### src/rtl/ysyx_22050078_wb_arbiter_pkg.sv
// Shared constants and types for the register-file write-back controller.
package ysyx_22050078_wb_arbiter_pkg;

    localparam int WB_ADDR_WIDTH = 5;
    localparam int WB_DATA_WIDTH = 64;
    localparam int WB_NUM_REGS   = 32;

    localparam logic [WB_DATA_WIDTH-1:0] ysyx_22050078_zero_word = '0;

    // Requester indices: EXU is producer 0, LSU is producer 1.
    typedef enum logic {
        REQ_EXU = 1'b0,
        REQ_LSU = 1'b1
    } req_sel_e;

endpackage

### src/rtl/ysyx_22050078_wb_arbiter_if.sv
// Bus bundle between decode/producers and the write-back controller.
// The slave modport is the controller's view, master is the surrounding pipeline.
interface ysyx_22050078_wb_arbiter_if
    import ysyx_22050078_wb_arbiter_pkg::*;
#(
    parameter int ADDR_WIDTH = WB_ADDR_WIDTH,
    parameter int DATA_WIDTH = WB_DATA_WIDTH
);

    logic                  issue_valid;
    logic [ADDR_WIDTH-1:0] issue_rd;
    logic                  issue_ready;
    logic [ADDR_WIDTH-1:0] rs1_addr;
    logic [ADDR_WIDTH-1:0] rs2_addr;
    logic                  rs1_busy;
    logic                  rs2_busy;

    logic                  req0_valid;
    logic [ADDR_WIDTH-1:0] req0_addr;
    logic [DATA_WIDTH-1:0] req0_data;
    logic                  req0_ready;

    logic                  req1_valid;
    logic [ADDR_WIDTH-1:0] req1_addr;
    logic [DATA_WIDTH-1:0] req1_data;
    logic                  req1_ready;

    logic                  w_en;
    logic [ADDR_WIDTH-1:0] wr_addr;
    logic [DATA_WIDTH-1:0] wr_data;

    modport slave (
        input  issue_valid, issue_rd, rs1_addr, rs2_addr,
        input  req0_valid, req0_addr, req0_data,
        input  req1_valid, req1_addr, req1_data,
        output issue_ready, rs1_busy, rs2_busy,
        output req0_ready, req1_ready,
        output w_en, wr_addr, wr_data
    );

    modport master (
        output issue_valid, issue_rd, rs1_addr, rs2_addr,
        output req0_valid, req0_addr, req0_data,
        output req1_valid, req1_addr, req1_data,
        input  issue_ready, rs1_busy, rs2_busy,
        input  req0_ready, req1_ready,
        input  w_en, wr_addr, wr_data
    );

endinterface

### src/rtl/ysyx_22050078_scoreboard.sv
// Pending-write scoreboard: one bit per architectural register, set on issue
// and cleared when the register-file write actually happens. x0 never tracks.
module ysyx_22050078_scoreboard
    import ysyx_22050078_wb_arbiter_pkg::*;
#(
    parameter int ADDR_WIDTH = WB_ADDR_WIDTH,
    parameter int NUM_REGS   = WB_NUM_REGS
) (
    input  logic                  clk,
    input  logic                  rst_n,
    input  logic                  issue_valid_i,
    input  logic [ADDR_WIDTH-1:0] issue_rd_i,
    output logic                  issue_ready_o,
    input  logic [ADDR_WIDTH-1:0] rs1_addr_i,
    input  logic [ADDR_WIDTH-1:0] rs2_addr_i,
    output logic                  rs1_busy_o,
    output logic                  rs2_busy_o,
    input  logic                  clr_en_i,
    input  logic [ADDR_WIDTH-1:0] clr_addr_i
);

    logic [NUM_REGS-1:0] pending_q;
    logic [NUM_REGS-1:0] pending_d;
    logic                set_en;

    // Lookups: a second writer to a pending rd stalls, sources report busy.
    always_comb begin
        issue_ready_o = !((issue_rd_i != '0) && pending_q[issue_rd_i]);
        rs1_busy_o    = (rs1_addr_i != '0) && pending_q[rs1_addr_i];
        rs2_busy_o    = (rs2_addr_i != '0) && pending_q[rs2_addr_i];
        set_en        = issue_valid_i && issue_ready_o && (issue_rd_i != '0);
    end

    // Next pending vector: clear first so a same-index set takes precedence.
    always_comb begin
        pending_d = pending_q;
        if (clr_en_i && (clr_addr_i != '0)) begin
            pending_d[clr_addr_i] = 1'b0;
        end
        if (set_en) begin
            pending_d[issue_rd_i] = 1'b1;
        end
    end

    // Pending vector register, wiped by reset.
    always_ff @(posedge clk or negedge rst_n) begin
        if (!rst_n) begin
            pending_q <= '0;
        end else begin
            pending_q <= pending_d;
        end
    end

endmodule

### src/rtl/ysyx_22050078_wb_arbiter.sv
// Write-back controller: arbitrates the single register-file write port between
// the EXU (req0) and LSU (req1), registers the winning write for one cycle, and
// owns the pending-write scoreboard used by decode for hazard detection.
// Build option YSYX_22050078_WB_RR_EN selects round-robin arbitration; without
// it the LSU always wins so a load is never held behind streaming ALU results.
module ysyx_22050078_wb_arbiter
    import ysyx_22050078_wb_arbiter_pkg::*;
#(
    parameter int ADDR_WIDTH = WB_ADDR_WIDTH,
    parameter int DATA_WIDTH = WB_DATA_WIDTH,
    parameter int NUM_REGS   = WB_NUM_REGS
) (
    input  logic                           clk,
    input  logic                           rst_n,
    ysyx_22050078_wb_arbiter_if.slave      bus
);

    logic                  gnt0;
    logic                  gnt1;
    logic                  any_gnt;
    logic [ADDR_WIDTH-1:0] gnt_addr;
    logic [DATA_WIDTH-1:0] gnt_data;

    logic                  w_en_q,    w_en_d;
    logic [ADDR_WIDTH-1:0] wr_addr_q, wr_addr_d;
    logic [DATA_WIDTH-1:0] wr_data_q, wr_data_d;

`ifdef YSYX_22050078_WB_RR_EN
    req_sel_e rr_ptr_q;
    req_sel_e rr_ptr_d;

    // Round-robin grant: pointer breaks ties, and always moves past the winner.
    always_comb begin
        gnt0     = 1'b0;
        gnt1     = 1'b0;
        rr_ptr_d = rr_ptr_q;
        if (bus.req0_valid && bus.req1_valid) begin
            if (rr_ptr_q == REQ_EXU) begin
                gnt0 = 1'b1;
            end else begin
                gnt1 = 1'b1;
            end
        end else begin
            gnt0 = bus.req0_valid;
            gnt1 = bus.req1_valid;
        end
        if (gnt0) begin
            rr_ptr_d = REQ_LSU;
        end else if (gnt1) begin
            rr_ptr_d = REQ_EXU;
        end
    end

    // Preferred-requester pointer, starting at the EXU.
    always_ff @(posedge clk or negedge rst_n) begin
        if (!rst_n) begin
            rr_ptr_q <= REQ_EXU;
        end else begin
            rr_ptr_q <= rr_ptr_d;
        end
    end
`else
    // Fixed-priority grant: LSU first, EXU only when the LSU is idle.
    always_comb begin
        gnt1 = bus.req1_valid;
        gnt0 = bus.req0_valid && !bus.req1_valid;
    end
`endif

    // Select the winning write; x0 handshakes complete but never write.
    always_comb begin
        any_gnt   = gnt0 || gnt1;
        gnt_addr  = gnt1 ? bus.req1_addr : bus.req0_addr;
        gnt_data  = gnt1 ? bus.req1_data : bus.req0_data;
        w_en_d    = any_gnt && (gnt_addr != '0);
        wr_addr_d = any_gnt ? gnt_addr : wr_addr_q;
        wr_data_d = any_gnt ? gnt_data : wr_data_q;
    end

    // One-cycle output stage towards the register file.
    always_ff @(posedge clk or negedge rst_n) begin
        if (!rst_n) begin
            w_en_q    <= 1'b0;
            wr_addr_q <= '0;
            wr_data_q <= ysyx_22050078_zero_word;
        end else begin
            w_en_q    <= w_en_d;
            wr_addr_q <= wr_addr_d;
            wr_data_q <= wr_data_d;
        end
    end

    assign bus.req0_ready = gnt0;
    assign bus.req1_ready = gnt1;
    assign bus.w_en       = w_en_q;
    assign bus.wr_addr    = wr_addr_q;
    assign bus.wr_data    = wr_data_q;

    ysyx_22050078_scoreboard #(
        .ADDR_WIDTH (ADDR_WIDTH),
        .NUM_REGS   (NUM_REGS)
    ) u_scoreboard (
        .clk           (clk),
        .rst_n         (rst_n),
        .issue_valid_i (bus.issue_valid),
        .issue_rd_i    (bus.issue_rd),
        .issue_ready_o (bus.issue_ready),
        .rs1_addr_i    (bus.rs1_addr),
        .rs2_addr_i    (bus.rs2_addr),
        .rs1_busy_o    (bus.rs1_busy),
        .rs2_busy_o    (bus.rs2_busy),
        .clr_en_i      (w_en_q),
        .clr_addr_i    (wr_addr_q)
    );

endmodule

### src/flat_wrapper.sv
// flat-port wrapper written by rule: the top's interface ports become plain ports
module ysyx_22050078_wb_arbiter_flat import ysyx_22050078_wb_arbiter_pkg::*;
#(
    parameter int ADDR_WIDTH = WB_ADDR_WIDTH,
    parameter int DATA_WIDTH = WB_DATA_WIDTH,
    parameter int NUM_REGS   = WB_NUM_REGS
)
  (clk, rst_n, bus_issue_valid, bus_issue_rd, bus_rs1_addr, bus_rs2_addr, bus_req0_valid, bus_req0_addr, bus_req0_data, bus_req1_valid, bus_req1_addr, bus_req1_data, bus_issue_ready, bus_rs1_busy, bus_rs2_busy, bus_req0_ready, bus_req1_ready, bus_w_en, bus_wr_addr, bus_wr_data);
  ysyx_22050078_wb_arbiter_if #(.ADDR_WIDTH(ADDR_WIDTH), .DATA_WIDTH(DATA_WIDTH)) bus_i ();
  input  logic clk;
  input  logic rst_n;
  input wire logic [$bits(bus_i.issue_valid)-1:0] bus_issue_valid;
  input wire logic [$bits(bus_i.issue_rd)-1:0] bus_issue_rd;
  input wire logic [$bits(bus_i.rs1_addr)-1:0] bus_rs1_addr;
  input wire logic [$bits(bus_i.rs2_addr)-1:0] bus_rs2_addr;
  input wire logic [$bits(bus_i.req0_valid)-1:0] bus_req0_valid;
  input wire logic [$bits(bus_i.req0_addr)-1:0] bus_req0_addr;
  input wire logic [$bits(bus_i.req0_data)-1:0] bus_req0_data;
  input wire logic [$bits(bus_i.req1_valid)-1:0] bus_req1_valid;
  input wire logic [$bits(bus_i.req1_addr)-1:0] bus_req1_addr;
  input wire logic [$bits(bus_i.req1_data)-1:0] bus_req1_data;
  output wire logic [$bits(bus_i.issue_ready)-1:0] bus_issue_ready;
  output wire logic [$bits(bus_i.rs1_busy)-1:0] bus_rs1_busy;
  output wire logic [$bits(bus_i.rs2_busy)-1:0] bus_rs2_busy;
  output wire logic [$bits(bus_i.req0_ready)-1:0] bus_req0_ready;
  output wire logic [$bits(bus_i.req1_ready)-1:0] bus_req1_ready;
  output wire logic [$bits(bus_i.w_en)-1:0] bus_w_en;
  output wire logic [$bits(bus_i.wr_addr)-1:0] bus_wr_addr;
  output wire logic [$bits(bus_i.wr_data)-1:0] bus_wr_data;
  assign bus_i.issue_valid = bus_issue_valid;
  assign bus_i.issue_rd = bus_issue_rd;
  assign bus_i.rs1_addr = bus_rs1_addr;
  assign bus_i.rs2_addr = bus_rs2_addr;
  assign bus_i.req0_valid = bus_req0_valid;
  assign bus_i.req0_addr = bus_req0_addr;
  assign bus_i.req0_data = bus_req0_data;
  assign bus_i.req1_valid = bus_req1_valid;
  assign bus_i.req1_addr = bus_req1_addr;
  assign bus_i.req1_data = bus_req1_data;
  assign bus_issue_ready = bus_i.issue_ready;
  assign bus_rs1_busy = bus_i.rs1_busy;
  assign bus_rs2_busy = bus_i.rs2_busy;
  assign bus_req0_ready = bus_i.req0_ready;
  assign bus_req1_ready = bus_i.req1_ready;
  assign bus_w_en = bus_i.w_en;
  assign bus_wr_addr = bus_i.wr_addr;
  assign bus_wr_data = bus_i.wr_data;
  ysyx_22050078_wb_arbiter #(.ADDR_WIDTH(ADDR_WIDTH), .DATA_WIDTH(DATA_WIDTH), .NUM_REGS(NUM_REGS)) u_core (.clk(clk), .rst_n(rst_n), .bus(bus_i));
endmodule
### config.mk
export PLATFORM = ihp-sg13g2
export DESIGN_NAME = ysyx_22050078_wb_arbiter_flat
export DESIGN_NICKNAME = d
export VERILOG_FILES = /design/src/rtl/ysyx_22050078_wb_arbiter_pkg.sv /design/src/rtl/ysyx_22050078_wb_arbiter_if.sv /design/src/rtl/ysyx_22050078_scoreboard.sv /design/src/rtl/ysyx_22050078_wb_arbiter.sv /design/src/flat_wrapper.sv
export SDC_FILE = /design/constraint.sdc
export NUM_CORES = 1
export LEC_CHECK = 0
export BUFFER_PORTS_ARGS = -buffer_cell sg13g2_buf_2
export CORE_MARGIN = 20
export CORE_UTILIZATION = 25
export CTS_BUF_LIST = sg13g2_buf_4 sg13g2_buf_8
export CTS_CLUSTER_SIZE = 8
export DETAILED_ROUTE_END_ITERATION = 10
export REMOVE_ABC_BUFFERS = 1
export SLEW_MARGIN = 20
export SYNTH_ARGS = -nofsm -noshare
export SYNTH_HDL_FRONTEND = slang
export SYNTH_SLANG_ARGS = --single-unit
### constraint.sdc
create_clock -name clk -period 2.45 [get_ports clk]
set_clock_uncertainty 0.1 [all_clocks]
set_input_delay 0 -clock clk [delete_from_list [all_inputs] [get_ports clk]]
set_output_delay 0 -clock clk [all_outputs]
set_load 0.05 [all_outputs]
# Word-level counts from Yosys, hierarchy flattened
# Cells that the tools add are included.
[word_totals]
reg_bits = 102
elab_cells = 45
[classes]
order_cmp = 6
n_mux = 14
bitwise = 3
n_reduce_logical = 18
[ops]
columns = ["op", "count"]
rows = [
  ["two-way mux 32 bit", 2],
  ["two-way mux 64 bit", 1],
  ["AND 32 bit", 1],
  ["inverter 32 bit", 1],
  ["bitwise OR 32 bit", 1],
  ["nonzero test 5 bit", 5],
  ["less-than comparator 5 x 6 -> 1 bit (second input constant)", 4],
  ["binary-select mux 1 bit (select 5 bit)", 3],
  ["demux 1 bit (select 5 bit)", 2],
  ["greater-or-equal comparator 5 x 1 -> 1 bit (second input constant)", 2],
  ["logical AND 1 bit", 10],
  ["two-way mux 1 bit", 5],
  ["two-way mux 5 bit", 1],
  ["logical NOT 1 bit", 2],
  ["logical OR 1 bit", 1],
]

# Longest topological paths before layout
# Gate-level depths: netlist of run 1.
[depth]
depth_word = 9
ltp_mapped = 9
mapped_depth_nobuf = 5

# Cells and area by module
# A second synthesis of run 1 with hierarchy kept.
[unflattened]
hier_cells = 605
area_unflattened_um2 = 10606.9
[modules_own_cells]
columns = ["mod", "instances", "cells_each", "area_each_um2", "seq_area_each_um2"]
rows = [
  ["ysyx_22050078_wb_arbiter", 1, 385, 6713.3, 3429.2],
  ["ysyx_22050078_scoreboard", 1, 220, 3893.7, 1518.7],
]

# Least setup slack after synthesis of run 1
# Ideal clock, no wire load.
[synth_path]
path_kind = "register -> register"
start = "register u_core.u_scoreboard.pending_q[7]"
end = "register u_core.u_scoreboard.pending_q[5]"
arrival_ps = 931
required_ps = 2222
path_slack_ps = 1291
stages_incl_launch_ff = 8
n_path_buf = 2
synth_period_minus_slack_ps = 1159
cell_sequence = "dfrbpq_1 mux4_1 nand3b_1 and4_1 buf_4 nand4_1 buf_4 o21ai_1"
[synth_between]
elab_chain_len = 7
[synth_lines]
columns = ["item", "line_no", "text"]
rows = [
  ["start, declared", "ysyx_22050078_scoreboard.sv:22", "logic [NUM_REGS-1:0] pending_q;"],
  ["start signal, assigned", "ysyx_22050078_scoreboard.sv:50", "pending_q <= pending_d;"],
  ["binary-select mux 1 bit (select 5 bit)", "ysyx_22050078_scoreboard.sv:28", "issue_ready_o = !((issue_rd_i != '0) && pending_q[issue_rd_i]);"],
  ["two-way mux 1 bit (implied by the code)", "ysyx_22050078_scoreboard.sv:28", ""],
  ["logical AND 1 bit", "ysyx_22050078_scoreboard.sv:28", ""],
  ["logical NOT 1 bit", "ysyx_22050078_scoreboard.sv:28", ""],
  ["logical AND 1 bit (2 in series)", "ysyx_22050078_scoreboard.sv:31", "set_en = issue_valid_i && issue_ready_o && (issue_rd_i != '0);"],
  ["two-way mux 32 bit", "ysyx_22050078_scoreboard.sv:40", "if (set_en) begin"],
  ["named net u_core.u_scoreboard.pending_d[5]", "ysyx_22050078_scoreboard.sv:23", "logic [NUM_REGS-1:0] pending_d;"],
]
# The timed path passes the listed nets, and every way through them passes these cells. The select of a mux whose other input is x is not followed.
# A chain may end at the register's enable or synchronous reset.

# Final worst setup path of run 1
[layout_path]
start = "input port bus_issue_rd[4]"
end = "register u_core.u_scoreboard.pending_q[1]"
[layout_between]
elab_chain_len = 7
elab_cells_between_ends = 14
classes_between = "order compare (2); mux (5); bitwise (1); reduce/logical (6)"
[layout_lines]
columns = ["item", "line_no", "text"]
rows = [
  ["start, declared", "flat_wrapper.sv:13", "input wire logic [$bits(bus_i.issue_rd)-1:0] bus_issue_rd;"],
  ["branches (longest 6 deep; another with less-than comparator 5 x 6 -> 1 bit)", "-", ""],
  ["two-way mux 32 bit *", "ysyx_22050078_scoreboard.sv:40", ""],
  ["named net u_core.u_scoreboard.pending_d[1]", "ysyx_22050078_scoreboard.sv:23", ""],
]
# Mark *: on every way through the listed nets, which the timed path passes. The select of a mux whose other input is x is not followed.

==> results of run 1 <==
report_power, final:
group	internal, uW	switching [uW]
registers	2590	185
logic	595	579
clock network	520	432
through the flow:
step	instance area (um^2)	std cells	setup slack [ns]	utilization, %	hold slack (ns)
after global placement	12240	858	0.6888	30.88	0.06579
after global routing	15050	1030	0.7107	37.98	0.02257
after detailed placement	12240	858	0.6649	30.88	0.06839
after floorplan	9609	554	1.180	-	-0.1000
after CTS	15050	1030	0.8562	37.98	0.01413
final	15050	1030	0.8194	37.98	0.04244
worst min-delay path by stage:
stage / from / to / slack (ns) / depth (start not counted)
6_report: bus_issue_rd[0] / u_core.u_scoreboard.pending_q[3]$_DFF_PN0_ / 0.04 / 3
5_1_grt: bus_issue_rd[0] / u_core.u_scoreboard.pending_q[5]$_DFF_PN0_ / 0.02 / 3
4_1_cts: bus_issue_rd[0] / u_core.u_scoreboard.pending_q[25]$_DFF_PN0_ / 0.01 / 3
3_5_place_dp: bus_req1_data[39] / u_core.bus.wr_data[39]$_DFFE_PN0P_ / 0.07 / 3
3_3_place_gp: bus_req1_data[34] / u_core.bus.wr_data[34]$_DFFE_PN0P_ / 0.07 / 3
2_1_floorplan: bus_req1_valid / bus_req1_ready / -0.10 / 0
state kept, by name, indices dropped and copies added (netlist names):
| register | count |
|---|---|
| u_core.bus.wr_data | 64 |
| u_core.u_scoreboard.pending_q | 31 |
| u_core.bus.w_en | 1 |
| u_core.bus.wr_addr | 5 |
critical path: stages:
cell           delay [ns]
dlygate4sd3_1        0.36
buf_2                0.10
buf_1                0.16
nor2_1               0.08
nand3_1              0.05
and4_1               0.21
nand4_1              0.35
buf_1                0.20
o21ai_1              0.11
per-layer routing:
metal | part of all wire [%] | GRT usage [%]
Metal5 | 0 | 0
Metal2 | 48 | 16.15
Metal3 | 49 | 11.81
Metal4 | 3.4 | 0.2838
logic make-up after synthesis:
logic type,synth area share [%]
AO/OA/AOI/OAI,18.96
buffers and inverters,5.791
flip-flops,48.59
multiplexers,9.106
AND/OR/NAND/NOR,17.55
final cells by class:
class	instances	area (um^2)
clock buffers	17	401.0
clock inverters	11	59.88
fillers	2472	24580
inverters	3	16.33
multi-input cells	450	4645
flip-flops and latches	101	4948
repair buffers	448	4979
timing repair:
action / in CTS / in global routing
hold buffers: 144 / 0
endpoints found under the hold margin: 85 / 0
gates resized for setup: 0 / 0
layout by cell type, fill, tap and decap left out, types with 12 or more instances in the layout:
cell           netlist  final
buf_2                6    232
nand2_1             85     85
nor2b_1             78     78
inv_1                3     14
a21oi_1             75     75
dfrbpq_1           101    101
mux4_1              20     20
buf_1               39     72
buf_8                5     17
o21ai_1            135    135
nand2b_1            12     12
dlygate4sd3_1        0    144
==> impl_metrics.toml, run 1 <==
[status]
status = "finished, violations left"
violations = "max-fanout violations"

[synth]
yosysMostFrequentCell = "o21ai_1"
yosysSeqAreaShare_pct = 48.59
syn_area_mm2 = 0.01018
netlist_instances = 610
avgSynthCellArea_um2 = 16.69
synth_area_leaders = "dfrbpq_1 49%, o21ai_1 12%, mux4_1 7.5%"
synth-seq-cells = 101
yosys-top-cells-count = "135 x o21ai_1, 101 x dfrbpq_1, 85 x nand2_1, 78 x nor2b_1, 75 x a21oi_1"
ys_types = 29
netlist.top_cell.by_area = "dfrbpq_1"
synthFlopType = "dfrbpq_1"
yosys.area.top_type_share_pct = 48.59
synth.yosys.warnings = 1

[route]
drt-initial-drc-count = 346
route.metal4.wl_mm = 1.052
antenna_left = 0
wl_metal3_mm = 14.91
drt-metal2-wl_mm = 14.75
wl_per_cell_um = 29.82
drc = 0
routed-via-count = 6021
routed_via_density = 5.846
route.final.wire_length_mm = 30.72
drt-pass1-iter-count = 5

[finish]
diodes = 0
final_nets = 1179
drive_gt1_share_pct = 24.37
area_growth_pct = 47.79

[pwr]
ir_worst_vdd_uv = 4809
power_uw = 4898
powerDensity_mw_per_mm2 = 325.5
leakage_uw = 1.657

[global_route]
grt_first_pass_wirelength_mm = 46.12
antenna_found_initial = 0
grt.overflow.total = 0
grt_max_degree = 17
grt_use_total_pct = 6.943
grt_pass1_vias = 6302

[clocking]
cts_buffers = 17
clock-sinks = 101
cts_tree = "built"
clockBufferDepth = 2
root_buffer = "buf_8"
clk_pin_slew_worst_paths_ns = 0.03
postCtsSetupRepairBufs = 0
cts_max_level = 4
clk_latency_ns = 0.23

[sta]
relSlewSlack_pct = 82.47
tns_ns = 0
drv_fanout = 1
tightest_slew_ns = 0.4397
hold_violations = 0
slew_violations = 0
setup_viol = 0
fmax_mhz = 613.3
layout_min_cycle_time_ns = 1.631
period_share_pct = 66.56
rsz0062_at_grt = "false"

[placed_design]
port_buffers = 232
hpwl_mm = 22.98
gp_congestion = 0.6407

[worst_setup_path]
crit_start = "bus_issue_rd[4]"
cp-end-kind = "flip-flop"
r2r-end = "u_core.u_scoreboard.pending_q[1]$_DFF_PN0_"
cp_max_fo = 8
crit_required_ns = 2.44
cp_data_arrival_time_ns = 1.62
r2r_start = "u_core.u_scoreboard.pending_q[31]$_DFF_PN0_"
worstRegToRegCells = 6
worstSetupPathType = "input pin to flip-flop"
r2r_slack_ns = 0.86
cp-endpoint = "u_core.u_scoreboard.pending_q[1]$_DFF_PN0_"
cp-start-kind = "input pin"

[floorplanning]
rows = 52
io_pins = 233
tap_cells = 0
die-area_mm2 = 0.05847
die_w_um = 241.8
core_mm2 = 0.03963
start_util_pct = 25.70
die_h_um = 241.8

[hold_path]
hp-class = "input pin to flip-flop"

[flow_run]
maxCapViolCount = 0
(Power assumes the default switching activity.)
==> run 2, diff against run 1 <==
ABC_AREA = 1   (was default)
clock period = 1.7 ns   (was 2.45 ns; I/O delays follow)
==> run 2 against run 1 <==
The run still ends with max-fanout violations unresolved. Worst setup slack worse by 0.63 ns. Sequential share of layout area down 1.4 points. Critical endpoint is now bus_issue_ready. Routed wire length up 14%. Critical path depth up 1. Via count up 18%. Clock-buffer cell count unchanged. Total power up 49%. Clock power up 43%. Final area up 4.4%. Register-to-register slack worse by 0.56 ns. Area after synthesis up 6.4%. Die area up 5.3%.
==> impl_metrics.toml, run 2 <==
[finish]
final_cell_count_no_fill = 1234
diodes = 0
largest_reg_flops = 64
final_common_cell = "nand2_1"
final_util_pct = 37.05
final_nets = 1383
area_growth_pct = 45.07
drive_gt1_share_pct = 23.74
most-common-layout-cells = "264 x nand2_1, 240 x buf_2, 142 x dlygate4sd3_1"

[worst_setup_path]
cp-start-kind = "flip-flop"
cp_data_arrival_time_ns = 1.41
cp-end-kind = "output port"
crit_required_ns = 1.60
max_stage_delay_ns = 0.23
crit_path_top_delay_cell = "dfrbpq_1"
crit_family = "buffers and inverters"
cp_max_fo = 8
path_common_cell = "nor2_2"
worstSetupPathType = "flip-flop to output port"
cp_cell_sequence = "nand3_1 > nand2_2 > nor2_2 > nor2_1 > nor2_2 > nand2_2 > nor2_2 > buf_1 > buf_2 > buf_2"
path_buf_inv = 3

[synth]
synthFlopType = "dfrbpq_1"
netlist_instances = 799
yosys.area.top_type_share_pct = 45.67
yosys-top-cells-count = "264 x nand2_1, 141 x nand3_1, 101 x dfrbpq_1, 61 x o21ai_1, 50 x nor2_1"
synth-seq-cells = 101
yosysSeqAreaShare_pct = 45.67
syn_area_mm2 = 0.01083
ys_types = 25
avgSynthCellArea_um2 = 13.56
synth.yosys.warnings = 1
synth_area_leaders = "dfrbpq_1 46%, nand2_1 18%, nand3_1 12%"
yosysMostFrequentCell = "nand2_1"
netlist.top_cell.by_area = "dfrbpq_1"

[sta]
tightest_slew_ns = 0.3417
tns_ns = 0
rsz0062_at_grt = "false"
relSlewSlack_pct = 86.37
hold_violations = 0
layout_min_cycle_time_ns = 1.506
period_share_pct = 88.61
drv_fanout = 1
slew_violations = 0
fmax_mhz = 663.8
setup_viol = 0

[global_route]
grt_first_pass_wirelength_mm = 52.84
grt.overflow.total = 0
antenna_found_initial = 0
grt_max_degree = 17
grt_pass1_vias = 7279
grt_use_total_pct = 7.522

[floorplanning]
rows = 54
die-area_mm2 = 0.06159
die_w_um = 248.2
die_h_um = 248.2
start_util_pct = 25.54
tap_cells = 0
io_pins = 233
core_mm2 = 0.04242

[route]
routed-via-count = 7090
antenna_left = 0
route.final.wire_length_mm = 35.16
drc = 0
wl_per_cell_um = 28.49
drt-initial-drc-count = 363
routed_via_density = 5.746
drt-pass1-iter-count = 4

[pwr]
powerDensity_mw_per_mm2 = 463.1
ir_worst_vdd_uv = 6238
power_uw = 7278
leakage_uw = 1.789

[hold_path]
hp-class = "input pin to flip-flop"

[placed_design]
hpwl_mm = 26.71
gp_congestion = 0.6554
port_buffers = 232
dp_cells = 1064

[clocking]
cts_buffers = 17
clock-sinks = 101
clockBufferDepth = 2
clk_latency_ns = 0.24
cts_max_level = 4
root_buffer = "buf_8"
postCtsSetupRepairBufs = 0
clk_pin_slew_worst_paths_ns = 0.03
cts_tree = "built"

[status]
status = "finished, violations left"
violations = "max-fanout violations"

[flow_run]
maxCapViolCount = 0
-- run 2: path summary, 6_finish.rpt --
kind                                                        startpoint                                           to  slack, ns  cells after the start
hold / removal                                          bus_req0_valid            u_core.bus.wr_addr[3]$_DFFE_PN0P_       0.03                      5
max in group asynchronous                                        rst_n   u_core.u_scoreboard.pending_q[5]$_DFF_PN0_       0.68                      4
min in group asynchronous                                        rst_n           u_core.bus.wr_data[30]$_DFFE_PN0P_       0.29                      2
hold reg to reg            u_core.u_scoreboard.pending_q[30]$_DFF_PN0_  u_core.u_scoreboard.pending_q[30]$_DFF_PN0_       0.24                      2
setup reg to reg           u_core.u_scoreboard.pending_q[15]$_DFF_PN0_  u_core.u_scoreboard.pending_q[27]$_DFF_PN0_       0.30                     11
setup / recovery           u_core.u_scoreboard.pending_q[15]$_DFF_PN0_                              bus_issue_ready       0.19                     10
-- run 2: layout make-up --
class | instances | area (um^2)
Clock buffer | 17 | 401.0
Clock inverter | 11 | 59.88
Fill cell | 2676 | 26710
Inverter | 44 | 261.3
Multi-Input combinational cell | 603 | 4991
Sequential cell | 101 | 4948
Timing Repair Buffer | 458 | 5055
-- run 2: logic make-up after synthesis --
group | share of synthesized area [%]
AO/OA/AOI/OAI | 7.921
multiplexers | 0.5024
buffers and inverters | 8.257
flip-flops | 45.67
AND/OR/NAND/NOR | 37.65
-- run 2: through the flow --
step                      worst slack, ns  hold slack, ns  area, um^2
after floorplan                   -0.3247         -0.1000       10200
after global placement             0.2384         0.08418       12930
after detailed placement           0.1820         0.08839       12930
after CTS                          0.1223         0.02411       15710
after global routing              0.05655         0.02772       15720
final                              0.1936         0.02735       15720
-- run 2: power breakdown --
part / internal (uW) / total [uW] / switching, uW
sequential: 3810 / 4180 / 368
combinational: 763 / 1740 / 978
clock: 749 / 1360 / 609
-- run 2: worst min-delay path, cell delays in order --
cell,delay [ns]
buf_2,0.06
nor2_1,0.05
buf_4,0.09
inv_1,0.07
o21ai_1,0.06
-- run 2: timing repair --
| item | in CTS | in global routing |
|---|---|---|
| gates resized for setup | 0 | 1 |
| endpoints found under the setup margin | 0 | 1 |
| hold buffers | 142 | 0 |
| endpoints found under the hold margin | 72 | 0 |
-- run 2: routing by layer --
metal	global-route usage (%)	share of wire [%]	wire length [um]	vias to the layer above
Metal5	0	0.14	49	-
Metal4	0.3266	4.3	1508	2
Metal1	-	-	-	3527
Metal3	12.62	47	16680	278
Metal2	17.69	48	16920	3283
==> run 3, diff against run 2 <==
CELL_PAD_IN_SITES_DETAIL_PLACEMENT = 1   (was default)
CELL_PAD_IN_SITES_GLOBAL_PLACEMENT = 2   (was default)
CORE_ASPECT_RATIO = 2   (was default)
PLACE_DENSITY_LB_ADDON = 0.1   (was default)
==> run 3 against run 2 <==
The flow still finishes with violations (max-fanout violations). Routed wire length increased by 16%. Fmax down 5.5%. Hold slack worse by 0.0024 ns. Non-clock buffer count is 12 higher. Critical endpoint is now u_core.bus.w_en$_DFF_PN0_. Largest power group unchanged.
==> impl_metrics.toml, run 3 (synthesis gave the netlist of run 2 again) <==
[sta]
layout_min_cycle_time_ns = 1.595
relSlewSlack_pct = 81.72
drv_fanout = 1
tightest_slew_ns = 0.4582
fin_hold_ws_ns = 0.02496
tns_ns = 0
period_share_pct = 93.80
slew_violations = 0
rsz0062_at_grt = "false"
fmax_mhz = 627.1
setup_viol = 0
hold_violations = 0

[status]
status = "finished, violations left"
violations = "max-fanout violations"

[worst_setup_path]
cp_data_arrival_time_ns = 1.62
path_common_cell = "dlygate4sd3_1"
cp_cell_sequence = "buf_2 > buf_8 > buf_1 > inv_2 > o21ai_1 > dlygate4sd3_1 > inv_1 > nor4_1 > nor2_1 > dlygate4sd3_1"
max_stage_delay_ns = 0.39
worstSetupPathType = "input pin to flip-flop"
crit_required_ns = 1.72
cp_max_fo = 7
path_buf_inv = 7
crit_path_top_delay_cell = "dlygate4sd3_1"
cp-end-kind = "flip-flop"
cp-start-kind = "input pin"
crit_family = "buffers and inverters"

[clocking]
cts_max_level = 4
clock-sinks = 101
cts_tree = "built"
root_buffer = "buf_8"
clockBufferDepth = 2
cts_buffers = 17
clk_latency_ns = 0.24
clk_pin_slew_worst_paths_ns = 0.03

[placed_design]
gp_congestion = 0.6182
place_area_mm2 = 0.01314
hpwl_mm = 34.02
port_buffers = 232

[floorplanning]
start_util_pct = 25.34
tap_cells = 0
io_pins = 233
die-area_mm2 = 0.06260
rows = 77
die_w_um = 187.2
die_h_um = 334.4
core_mm2 = 0.04275

[global_route]
grt_use_total_pct = 8.810
grt_first_pass_wirelength_mm = 58.97
grt.overflow.total = 0
grt_pass1_vias = 7536
grt_max_degree = 17
antenna_found_initial = 0

[finish]
final_nets = 1395
drive_gt1_share_pct = 24.32
diodes = 0
multi_input_area_mm2 = 0.004995
register_area_mm2 = 0.004948
most-common-layout-cells = "264 x nand2_1, 241 x buf_2, 141 x nand3_1"
fillers = 3184
final_common_cell = "nand2_1"
area_growth_pct = 46.74
final_util_pct = 37.19
fin_area_mm2 = 0.01590
largest_reg_flops = 64

[route]
route.final.wire_length_mm = 40.91
drt-initial-drc-count = 295
wl_metal3_mm = 17.79
antenna_left = 0
routed_via_density = 5.461
route.metal4.wl_mm = 1.169
drc = 0
routed-via-count = 6804
drt-pass1-iter-count = 4
drt-metal2-wl_mm = 21.94
wl_per_cell_um = 32.83

[hold_path]
hp-class = "input pin to flip-flop"

[pwr]
swShare_pct = 27.83
pwr-share-comb_pct = 25.7
p_switching_uw = 2076
p_seq_share_pct = 55.7
powerDensity_mw_per_mm2 = 469.2
intPower_uw = 5381
power_uw = 7459
leakage_uw = 1.675
ir_worst_vdd_uv = 18550
pwr-share-clk_pct = 18.7

[flow_run]
maxCapViolCount = 0
## run 3: cell count changes in the layout (fill, tap and decap cells not counted), sizes merged
cell         delta
dlygate4sd3     -2
buf            +14
## run 3: power by group through the flow
stage               sequential [uW]  combinational (uW)  clock, uW
floorplan                      4280                 645          0
global placement               4200                1660          0
detailed placement             4190                1650          0
CTS                            4160                1930       1440
global route                   4210                2110       1520
finish                         4150                1910       1390
## run 3: final timing paths
kind	startpoint	to	slack (ns)	depth (start not counted)
worst max-delay path	bus_req1_valid	u_core.bus.w_en$_DFF_PN0_	0.11	10
worst min-delay path	bus_req1_addr[2]	u_core.bus.wr_addr[2]$_DFFE_PN0P_	0.02	3
worst max register to register	u_core.u_scoreboard.pending_q[31]$_DFF_PN0_	u_core.u_scoreboard.pending_q[31]$_DFF_PN0_	0.34	11
worst min register to register	u_core.u_scoreboard.pending_q[11]$_DFF_PN0_	u_core.u_scoreboard.pending_q[11]$_DFF_PN0_	0.23	2
max in group asynchronous	rst_n	u_core.bus.wr_data[60]$_DFFE_PN0P_	0.64	4
min in group asynchronous	rst_n	u_core.bus.wr_data[3]$_DFFE_PN0P_	0.29	2
## run 3: area by class of cell
type	count	area share (%)
clock buffers	17	2.522
inverters	44	1.655
flip-flops and latches	101	31.12
clock inverters	11	0.3766
repair buffers	470	32.90
multi-input cells	603	31.42
## run 3: layer usage
| metal | up-vias | share of wire, % | global-route usage [%] |
|---|---|---|---|
| Metal1 | 3562 | - | - |
| Metal2 | 3151 | 54 | 22.18 |
| Metal3 | 89 | 43 | 13.55 |
| Metal4 | 2 | 2.9 | 0.5931 |
| Metal5 | - | 0.037 | 0 |
## run 3: tightest hold or removal path, stage by stage
cell and delay, ns:
buf_2 0.06, mux2_1 0.13, mux2_1 0.12
## run 3: through the flow
step | setup WS (ns) | std cells
2_1_floorplan | -0.3247 | 748
3_3_place_gp | 0.2818 | 1078
3_5_place_dp | 0.2709 | 1078
4_1_cts | 0.01348 | 1245
5_1_grt | 0.0008420 | 1246
6_report | 0.1055 | 1246
## run 3: timing repair
action	CTS	global route
endpoints found under the setup margin	0	3
resized for setup	0	3
hold buffers	139	1
endpoints found under the hold margin	70	1
setup buffers	0	0
